File: config.mk
export PLATFORM = asap7
export DESIGN_NAME = operand_fetch
export DESIGN_NICKNAME = d
export VERILOG_FILES = /design/src/rtl/operand_fetch_pkg.sv /design/src/rtl/operand_fetch_regfile_2r1w.sv /design/src/rtl/operand_fetch.sv
export SDC_FILE = /design/constraint.sdc
export NUM_CORES = 2
export LEC_CHECK = 0
export BUFFER_PORTS_ARGS = -buffer_cell BUFx2_ASAP7_75t_R
export CAP_MARGIN = 20
export CORE_AREA = 1 1 45.8 46
export CORNER = TC
export DETAILED_ROUTE_END_ITERATION = 16
export DIE_AREA = 0 0 46.8 47
export PLACE_DENSITY = 0.67
export SYNTH_ARGS = -nofsm -noshare
export SYNTH_HDL_FRONTEND = slang
export SYNTH_SLANG_ARGS = --single-unit
File: constraint.sdc
# times in ps, capacitances in fF
create_clock -name clk -period 370 [get_ports clk]
set_clock_uncertainty 20 [all_clocks]
set_input_delay 55.5 -clock clk [delete_from_list [all_inputs] [get_ports clk]]
set_output_delay 55.5 -clock clk [all_outputs]
set_load 2 [all_outputs]
File: src/rtl/operand_fetch_pkg.sv
// Shared Beta instruction definitions: data width, opcode constants, field positions
// and the OP/OPC class helpers used by operand fetch and the ALU.
package operand_fetch_pkg;

  localparam int unsigned DWIDTH = 32;
  localparam int unsigned IWIDTH = 32;
  localparam int unsigned OPW    = 6;

  // Instruction field positions (LSB of each field).
  localparam int unsigned OpcodeLsb = 26;
  localparam int unsigned RcLsb     = 21;
  localparam int unsigned RaLsb     = 16;
  localparam int unsigned RbLsb     = 11;
  localparam int unsigned LitLsb    = 0;

  localparam logic [OPW-1:0] OpAdd    = 6'h20;
  localparam logic [OPW-1:0] OpSub    = 6'h21;
  localparam logic [OPW-1:0] OpMul    = 6'h22;
  localparam logic [OPW-1:0] OpDiv    = 6'h23;
  localparam logic [OPW-1:0] OpCmpeq  = 6'h24;
  localparam logic [OPW-1:0] OpCmplt  = 6'h25;
  localparam logic [OPW-1:0] OpCmple  = 6'h26;
  localparam logic [OPW-1:0] OpAnd    = 6'h28;
  localparam logic [OPW-1:0] OpOr     = 6'h29;
  localparam logic [OPW-1:0] OpXor    = 6'h2A;
  localparam logic [OPW-1:0] OpXnor   = 6'h2B;
  localparam logic [OPW-1:0] OpShl    = 6'h2C;
  localparam logic [OPW-1:0] OpShr    = 6'h2D;
  localparam logic [OPW-1:0] OpSra    = 6'h2E;
  localparam logic [OPW-1:0] OpAddc   = 6'h30;
  localparam logic [OPW-1:0] OpSubc   = 6'h31;
  localparam logic [OPW-1:0] OpMulc   = 6'h32;
  localparam logic [OPW-1:0] OpDivc   = 6'h33;
  localparam logic [OPW-1:0] OpCmpeqc = 6'h34;
  localparam logic [OPW-1:0] OpCmpltc = 6'h35;
  localparam logic [OPW-1:0] OpCmplec = 6'h36;

  // Register-register ALU forms: 0x20-0x2E minus the 0x27 hole.
  function automatic logic is_op(input logic [OPW-1:0] op);
    return (op[5:4] == 2'b10) && (op[3:0] != 4'h7) && (op[3:0] != 4'hF);
  endfunction

  // Register-literal ALU forms: 0x30-0x3E minus the 0x37 hole.
  function automatic logic is_opc(input logic [OPW-1:0] op);
    return (op[5:4] == 2'b11) && (op[3:0] != 4'h7) && (op[3:0] != 4'hF);
  endfunction

endpackage

File: src/rtl/operand_fetch_regfile_2r1w.sv
// Register file with two combinational read ports and one write port.
// The top register reads as zero and ignores writes.
module operand_fetch_regfile_2r1w
  import operand_fetch_pkg::*;
#(
  parameter int unsigned NREGS  = 32,
  parameter int unsigned AWIDTH = 5
) (
  input  logic              clk_i,
  input  logic              rst_ni,
  input  logic [AWIDTH-1:0] rd_a_addr_i,
  output logic [DWIDTH-1:0] rd_a_data_o,
  input  logic [AWIDTH-1:0] rd_b_addr_i,
  output logic [DWIDTH-1:0] rd_b_data_o,
  input  logic              wr_en_i,
  input  logic [AWIDTH-1:0] wr_addr_i,
  input  logic [DWIDTH-1:0] wr_data_i
);

  localparam logic [AWIDTH-1:0] ZeroReg = AWIDTH'(NREGS - 1);

  logic [DWIDTH-1:0] mem_q [NREGS];

  always_ff @(posedge clk_i or negedge rst_ni) begin
    if (!rst_ni) begin
      for (int i = 0; i < int'(NREGS); i++) begin
        mem_q[i] <= '0;
      end
    end else if (wr_en_i && (wr_addr_i != ZeroReg)) begin
      mem_q[wr_addr_i] <= wr_data_i;
    end
  end

  always_comb begin
    rd_a_data_o = (rd_a_addr_i == ZeroReg) ? '0 : mem_q[rd_a_addr_i];
    rd_b_data_o = (rd_b_addr_i == ZeroReg) ? '0 : mem_q[rd_b_addr_i];
  end

endmodule

File: src/rtl/operand_fetch.sv
// Beta register-read stage: decodes, reads/bypasses operands and hands a registered
// entry to execute over valid/ready, refreshing held operands from writeback.
module operand_fetch
  import operand_fetch_pkg::*;
#(
  parameter int unsigned NREGS  = 32,
  parameter int unsigned AWIDTH = 5,
  parameter int unsigned LITW   = 16
) (
  input  logic              clk,
  input  logic              rst_n,
  input  logic              in_valid,
  output logic              in_ready,
  input  logic [IWIDTH-1:0] in_instr,
  input  logic              wb_en,
  input  logic [AWIDTH-1:0] wb_addr,
  input  logic [DWIDTH-1:0] wb_data,
  output logic              ex_valid,
  input  logic              ex_ready,
  output logic [OPW-1:0]    ex_opcode,
  output logic [DWIDTH-1:0] ex_ra,
  output logic [DWIDTH-1:0] ex_rb,
  output logic [AWIDTH-1:0] ex_rc,
  output logic              ex_illegal
);

  localparam logic [AWIDTH-1:0] ZeroReg = AWIDTH'(NREGS - 1);

  logic [OPW-1:0]    dec_opcode;
  logic [AWIDTH-1:0] dec_rc, dec_ra, dec_rb;
  logic [LITW-1:0]   dec_lit;
  logic              dec_op, dec_opc, dec_legal;
  logic [DWIDTH-1:0] rf_ra, rf_rb, byp_ra, byp_rb, lit_sext;
  logic [DWIDTH-1:0] new_ra, new_rb;
  logic              accept;

  logic              valid_q, valid_d;
  logic [OPW-1:0]    opcode_q, opcode_d;
  logic [DWIDTH-1:0] ra_q, ra_d, rb_q, rb_d;
  logic [AWIDTH-1:0] rc_q, rc_d;
  logic              illegal_q, illegal_d;
  // Source tags kept with the held entry so late writebacks can refresh it.
  logic [AWIDTH-1:0] ra_addr_q, ra_addr_d, rb_addr_q, rb_addr_d;
  logic              ra_used_q, ra_used_d, rb_is_reg_q, rb_is_reg_d;

  assign dec_opcode = in_instr[OpcodeLsb +: OPW];
  assign dec_rc     = in_instr[RcLsb +: AWIDTH];
  assign dec_ra     = in_instr[RaLsb +: AWIDTH];
  assign dec_rb     = in_instr[RbLsb +: AWIDTH];
  assign dec_lit    = in_instr[LitLsb +: LITW];
  assign dec_op     = is_op(dec_opcode);
  assign dec_opc    = is_opc(dec_opcode);
  assign dec_legal  = dec_op || dec_opc;
  assign lit_sext   = {{(DWIDTH - LITW){dec_lit[LITW-1]}}, dec_lit};

  operand_fetch_regfile_2r1w #(
    .NREGS (NREGS),
    .AWIDTH(AWIDTH)
  ) u_regfile (
    .clk_i      (clk),
    .rst_ni     (rst_n),
    .rd_a_addr_i(dec_ra),
    .rd_a_data_o(rf_ra),
    .rd_b_addr_i(dec_rb),
    .rd_b_data_o(rf_rb),
    .wr_en_i    (wb_en),
    .wr_addr_i  (wb_addr),
    .wr_data_i  (wb_data)
  );

  assign in_ready = !valid_q || ex_ready;
  assign accept   = in_valid && in_ready;

  always_comb begin
    byp_ra = (wb_en && (wb_addr == dec_ra) && (dec_ra != ZeroReg)) ? wb_data : rf_ra;
    byp_rb = (wb_en && (wb_addr == dec_rb) && (dec_rb != ZeroReg)) ? wb_data : rf_rb;
    new_ra = dec_legal ? byp_ra : '0;
    new_rb = dec_op ? byp_rb : (dec_opc ? lit_sext : '0);
  end

  always_comb begin
    valid_d     = valid_q;
    opcode_d    = opcode_q;
    ra_d        = ra_q;
    rb_d        = rb_q;
    rc_d        = rc_q;
    illegal_d   = illegal_q;
    ra_addr_d   = ra_addr_q;
    rb_addr_d   = rb_addr_q;
    ra_used_d   = ra_used_q;
    rb_is_reg_d = rb_is_reg_q;
    if (accept) begin
      valid_d     = 1'b1;
      opcode_d    = dec_opcode;
      ra_d        = new_ra;
      rb_d        = new_rb;
      rc_d        = dec_rc;
      illegal_d   = !dec_legal;
      ra_addr_d   = dec_ra;
      rb_addr_d   = dec_rb;
      ra_used_d   = dec_legal;
      rb_is_reg_d = dec_op;
    end else if (valid_q && ex_ready) begin
      valid_d = 1'b0;
    end else if (valid_q) begin
      // Illegal entries never refresh, so their operands stay zero.
      if (wb_en && ra_used_q && (wb_addr == ra_addr_q) && (ra_addr_q != ZeroReg)) begin
        ra_d = wb_data;
      end
      if (wb_en && rb_is_reg_q && (wb_addr == rb_addr_q) && (rb_addr_q != ZeroReg)) begin
        rb_d = wb_data;
      end
    end
  end

  always_ff @(posedge clk or negedge rst_n) begin
    if (!rst_n) begin
      valid_q     <= 1'b0;
      opcode_q    <= '0;
      ra_q        <= '0;
      rb_q        <= '0;
      rc_q        <= '0;
      illegal_q   <= 1'b0;
      ra_addr_q   <= '0;
      rb_addr_q   <= '0;
      ra_used_q   <= 1'b0;
      rb_is_reg_q <= 1'b0;
    end else begin
      valid_q     <= valid_d;
      opcode_q    <= opcode_d;
      ra_q        <= ra_d;
      rb_q        <= rb_d;
      rc_q        <= rc_d;
      illegal_q   <= illegal_d;
      ra_addr_q   <= ra_addr_d;
      rb_addr_q   <= rb_addr_d;
      ra_used_q   <= ra_used_d;
      rb_is_reg_q <= rb_is_reg_d;
    end
  end

  assign ex_valid   = valid_q;
  assign ex_opcode  = opcode_q;
  assign ex_ra      = ra_q;
  assign ex_rb      = rb_q;
  assign ex_rc      = rc_q;
  assign ex_illegal = illegal_q;

endmodule

# ---- Word-level counts from Yosys, hierarchy flattened
# Cells that the tools add are included.
dict set report op_classes {
  n_bitwise 3
  order_cmp 4
  addsub 0
  div 0
  shift 0
  n_eq_ne 16
  multipliers 0
  reduce_logical 28
  muxes 26
}
# cell count
set op_table {}
lappend op_table {{$bwmux 1024} 1}
lappend op_table {{$mux 32} 20}
lappend op_table {{$bmux 32 s5} 2}
lappend op_table {{$demux 32 s5} 1}
lappend op_table {{$ne 5x5->1 const B} 5}
lappend op_table {{$eq 5x5->1} 4}
lappend op_table {{$ge 6x6->1 const B} 3}
lappend op_table {{$logic_and 1x1->1} 18}
lappend op_table {{$not 5->6} 3}
lappend op_table {{$eq 5x5->1 const B} 2}
lappend op_table {{$reduce_bool 2->1} 4}
lappend op_table {{$lt 6x1->1 const B} 1}
lappend op_table {{$reduce_and 3->1} 2}
lappend op_table {{$eq 2x2->1 const B} 2}
lappend op_table {{$ne 4x3->1 const B} 1}
lappend op_table {{$ne 4x4->1 const B} 1}
lappend op_table {{$logic_not 1->1} 2}
lappend op_table {{$logic_or 1x1->1} 2}
lappend op_table {{$mux 1} 2}
lappend op_table {{$ne 2x2->1 const B} 1}
dict set report totals {
  n_memories 0
  out_inout_bits 78
  romBits 0
  word_cells 119
  mem_bits_rw 0
  regBits 1113
  in_bits 74
  latchBits 0
}

# ---- Depth between registers and ports, before layout
dict set report logic_depth {
  ltp_word 8
  depth_mapped 10
  mapped_depth_nobuf 7
}

# ---- Modules after synthesis
# Synthesis repeated with hierarchy kept, for this count alone.
dict set report unflattened {
  cells_unflattened 7715
  area_unflattened_um2 1020.454
}
# module cells_per_inst area_per_inst_um2 instances
set modules_own_cells {}
lappend modules_own_cells {operand_fetch_regfile_2r1w 7038 927.303 1}
lappend modules_own_cells {operand_fetch 677 93.152 1}

# ---- Least setup slack after synthesis
# Ideal clock, no wire load.
dict set report synth_path {
  path_type {reg-to-reg}
  startpoint {register valid_q (netlist: ex_valid)}
  endpoint {register rb_q[21] (netlist: ex_rb[21])}
  arrival_time_ps 306.8
  path_stages_with_launch 11
  setup_time_ps 18.8
  path_buffers 3
  path_slack_ps 24.4
  required_ps 331.2
  cell_sequence {DFFASRHQNx1 > OA21x2 > AND2x2 > OA21x2 > BUFx2 > AND4x2 > OR2x2 > BUFx6f > BUFx12f > AO21x1 > OA21x2}
}
dict set report synth_between {
  elab_chain_len 5
  elab_cells_between_ends 9
}
# item line
set synth_lines {}
lappend synth_lines {{from (decl)} operand_fetch.sv:37} ;# logic valid_q, valid_d;
lappend synth_lines {{from (signal assigned)} operand_fetch.sv:129} ;# valid_q <= valid_d;
lappend synth_lines {{$logic_not 1->1} operand_fetch.sv:71} ;# assign in_ready = !valid_q || ex_ready;
lappend synth_lines {{$logic_or 1x1->1} operand_fetch.sv:71}
lappend synth_lines {{$logic_and 1x1->1} operand_fetch.sv:72} ;# assign accept = in_valid && in_ready;
lappend synth_lines {{$ne 2x2->1 (no source line) or $reduce_bool 2->1 (tied branches)} -}
lappend synth_lines {{$reduce_and 3->1 (no source line)} -}
lappend synth_lines {{to (signal assigned)} operand_fetch.sv:132} ;# rb_q <= rb_d;
lappend synth_lines {{to (decl)} operand_fetch.sv:39} ;# logic [DWIDTH-1:0] ra_q, ra_d, rb_q, rb_d;
# Several ways; a longest one is shown, not always the timed one.
# A chain may end at the register's enable or synchronous reset.

# ---- Final worst setup path
dict set report layout_path {
  startpoint {register valid_q (netlist: ex_valid)}
  endpoint {register ra_q[14] (netlist: ex_ra[14])}
}
dict set report layout_between {
  elab_chain_len 5
  elab_cells_between_ends 9
}
# item line
set layout_lines {}
lappend layout_lines {{$logic_not 1->1} operand_fetch.sv:71}
lappend layout_lines {{$logic_or 1x1->1} operand_fetch.sv:71}
lappend layout_lines {{$logic_and 1x1->1} operand_fetch.sv:72}
lappend layout_lines {{$ne 2x2->1 (no source line) or $reduce_bool 2->1 (tied branches)} -}
lappend layout_lines {{$reduce_and 3->1 (no source line)} -}
lappend layout_lines {{to (signal assigned)} operand_fetch.sv:131} ;# ra_q <= ra_d;
lappend layout_lines {{to (decl)} operand_fetch.sv:39}
# Several ways; a longest one is shown, not always the timed one.

==> flow_summary.toml <==
[outcome]
status = "complete, no violations"

[cells_and_area]
ff_latch_area_um2 = 410
multi_input_comb_area_um2 = 492
diodes = 0
fin_area_um2 = 1110
final_core_util_pct = 55.1
finalNonFillerCells = 9115
syn2layout_area_growth_pct = 12.9
fillCellCount = 10400
drive_gt1_share_pct = 25.8
fin_nets = 8724

[synth]
syn_inst = 7419
synth_cell_types = 38
synthFlopType = "DFFASRHQNx1"
yosys_warnings = 1
synthArstFlopShare_pct = 100
syn_area_um2 = 979
yosysTopAreaCell = "DFFASRHQNx1"
synth-simple-area-share_pct = 22.9
synth_xor_area_share_pct = 0.268
ys_seq_elements = 1081
yosys-top-cells-area = "DFFASRHQNx1 (42%), AO21x1 (13%), NOR2x1 (9.0%), OA211x2 (7.8%), NAND2x1 (6.1%)"
synth_top_area_share_pct = 41.9
synth-compound-area-share_pct = 27.1
synthAdderAreaFrac_pct = 0
ys_seq_area_share_pct = 41.9
syn_area_per_cell_um2 = 0.132
synth_comb_area_leader = "compound AO/OA/AOI/OAI gates"

[detailed_routing]
routed_wl_mm = 32.9
via_per_inst = 8.86
ant_nets = 0
drt_iter0_drc = 2552
detail_route.wl_per_cell_um = 3.61
drt_pass1_iterations = 6
drc_errors = 0
vias = 80700

[clocking]
h-tree-depth = 3
cts-root-buf = "BUFx16f"
cts_inserted_buffers = 66
cts_tree = "built"
clock_latency_ps = 99
clk_pin_slew_ps = 17
clockBufferDepth = 3
cts.sinks = 1081

[critical_path]
startpoint_type = "register"
worst-r2r-cell-count = 10
required_ps = 427
critical_path_class = "reg2reg"
cp_max_fo = 16
critPathArrivalTime_ps = 426
r2r_slack_ps = 0.5
r2r_start = "ex_valid"
startpoint = "ex_valid"
crit_end = "ex_ra[14]"
critical_path.slowest_cell = "DFFASRHQNx1"
cpPeakStageDelay_ps = 66
end_kind = "register"
timing.rr.end = "ex_ra[14]"
cp_cell_sequence = "BUFx3, NOR2x2, INVx2, OR5x1, OA21x2, BUFx6f, BUFx12f, NAND2x1, OA21x2, OA21x2"
critPathMostFrequentCell = "OA21x2"

[global_route]
grt_pass1_vias = 67100
grt_overflow = 0
grt_max_degree = 101
track_usage_pct = 17.3
grt_pass1_wl_mm = 45.4

[floorplan]
start_util_pct = 48.8
coreArea_um2 = 2010
die-area_um2 = 2200
dieHeight_um = 47
die_w_um = 46.8
rows = 166
pin_count = 152

[worst_hold_path]
hold_path.class = "in2reg"
min_path_cells = 4

[placement]
placed_cells = 8889
io_buffers = 151
dpl_cell_area_um2 = 1060
place_congestion = 0.629
dp_hpwl_mm = 21.6

[timing]
setup_viol = 0
clock.fmax_mhz = 2710
post-route-period-util_pct = 99.9
tightest_slew_ps = 315
holdWs_ps = 12.7
slew_headroom_pct = 1.56
hold_viol_final = 0
setup_tns_ps = 0
min_period_ps = 369
slew_violations = 0

[power]
p_leak_nw = 766
peakVddDrop_mv = 4.99
power_density_nw_per_um2 = 11000

[flow_run]
maxCapViolCount = 0
==> registers in the layout, indices dropped and copies added (netlist names) <==
signal,cells
ex_illegal,1
ex_opcode,6
ex_ra,32
ex_rb,32
ex_rc,5
ex_valid,1
ra_addr_q,5
ra_used_q,1
rb_addr_q,5
rb_is_reg_q,1
u_regfile.mem_q,992
==> area by class of cell <==
| class | count | area share [%] |
|---|---|---|
| multi-input combinational | 5139 | 44.6 |
| clock inverter | 25 | 0.226 |
| tie | 1081 | 4.28 |
| inverter | 445 | 1.79 |
| sequential | 1081 | 37.1 |
| timing repair buffer | 836 | 8.04 |
| tap | 416 | 1.10 |
| clock buffer | 92 | 2.93 |
==> layout by cell type, fill, tap and decap left out, types with 5 or more instances in the layout <==
| cell | netlist | routed |
|---|---|---|
| AO21x1 | 1491 | 1490 |
| DFFASRHQNx1 | 1081 | 1081 |
| TIEHIx1 | 1 | 1081 |
| NOR2x1 | 1009 | 1008 |
| NAND2x1 | 688 | 683 |
| OA211x2 | 651 | 651 |
| INVx1 | 443 | 436 |
| AND2x2 | 389 | 388 |
| BUFx3 | 89 | 301 |
| BUFx2 | 641 | 254 |
| BUFx6f | 8 | 248 |
| OR3x1 | 219 | 219 |
| OA21x2 | 155 | 155 |
| AND3x1 | 144 | 144 |
| OAI21x1 | 66 | 66 |
| BUFx24 | 0 | 62 |
| AOI22x1 | 58 | 58 |
| AOI221x1 | 37 | 37 |
| OR4x1 | 35 | 35 |
| BUFx10 | 0 | 35 |
| OR5x1 | 33 | 33 |
| AO222x2 | 33 | 33 |
| AOI211x1 | 32 | 32 |
| AO32x1 | 21 | 21 |
| OA22x2 | 14 | 14 |
| XNOR2x2 | 12 | 12 |
| INVx3 | 0 | 12 |
| AO33x2 | 11 | 11 |
| AND4x1 | 10 | 10 |
| AO221x1 | 9 | 9 |
| OR2x2 | 10 | 9 |
| BUFx16f | 0 | 9 |
| INVx4 | 0 | 8 |
| BUFx8 | 0 | 7 |
| NAND2x2 | 0 | 5 |
| BUFx4 | 0 | 5 |
==> critical path, delay by kind of cell (launching register included) <==
family | cells | cell delay (ps)
simple gates | 3 | 76
compound gates | 3 | 76
buf+inv | 4 | 92
flops | 1 | 66
==> cells in the mapped netlist, types with 58 or more instances <==
cell and instances:
DFFASRHQNx1 1081, INVx1 443, AND3x1 144, NAND2x1 688, NOR2x1 1009, BUFx2 641
OR3x1 219, OA211x2 651, AO21x1 1491, OA21x2 155, AND2x2 389, OAI21x1 66
AOI22x1 58, BUFx3 89
==> repair_timing <==
| action | 4_1_cts | 5_1_grt |
|---|---|---|
| setup buffers | 2 | 5 |
| gates resized for setup | 3 | 18 |
| hold endpoints to repair | 751 | 0 |
| endpoints found under the setup margin | 26 | 51 |
| cloned | 1 | 2 |
| hold buffers | 99 | 0 |
| pin swaps | 1 | 2 |
==> per-layer routing <==
metal	global-route usage (%)	part of all wire, %	up-vias	routed length [um]
M1	-	-	26600	-
M2	39.8	30	45100	9910
M3	35.2	48	8242	15900
M4	6.46	19	668	6150
M5	3.14	2.7	24	888
M6	0.0977	0.097	6	32
M7	0.0376	0.037	-	12
==> per-stage QoR <==
step | setup slack [ps] | total power, mW
detailed placement | -31.7 | 8.80
global placement | -28.9 | 8.76
CTS | 0.402 | 12.1
global route | -5.74 | 12.5
finish | 0.537 | 12.2
floorplan | 24.4 | 8.12
==> power breakdown <==
group          internal (mW)  switching, mW
clock                   1.99           1.35
combinational           2.04           1.66
sequential              4.27          0.878
==> how the worst min path moves through the flow <==
stage                     slack (ps)                    to         from
after floorplan                   14            ex_illegal        rst_n
after global placement            47            ex_illegal   ex_illegal
after detailed placement          47            ex_illegal   ex_illegal
after CTS                        0.1  u_regfile.mem_q[416]   wb_data[0]
after global routing               9  u_regfile.mem_q[816]  wb_data[16]
final                             13              ex_rb[3]  in_instr[3]
==> cells by family (layout without fill, tap and decap cells) <==
group	after synthesis	after routing
AO/OA/AOI/OAI	2584	2584
AND/OR/NAND/NOR	2539	2539
buffers and inverters	1198	1398
flip-flops	1081	1081
XOR/XNOR	16	16
other	1	1081
Note: power is estimated with default switching activity, not from simulation.
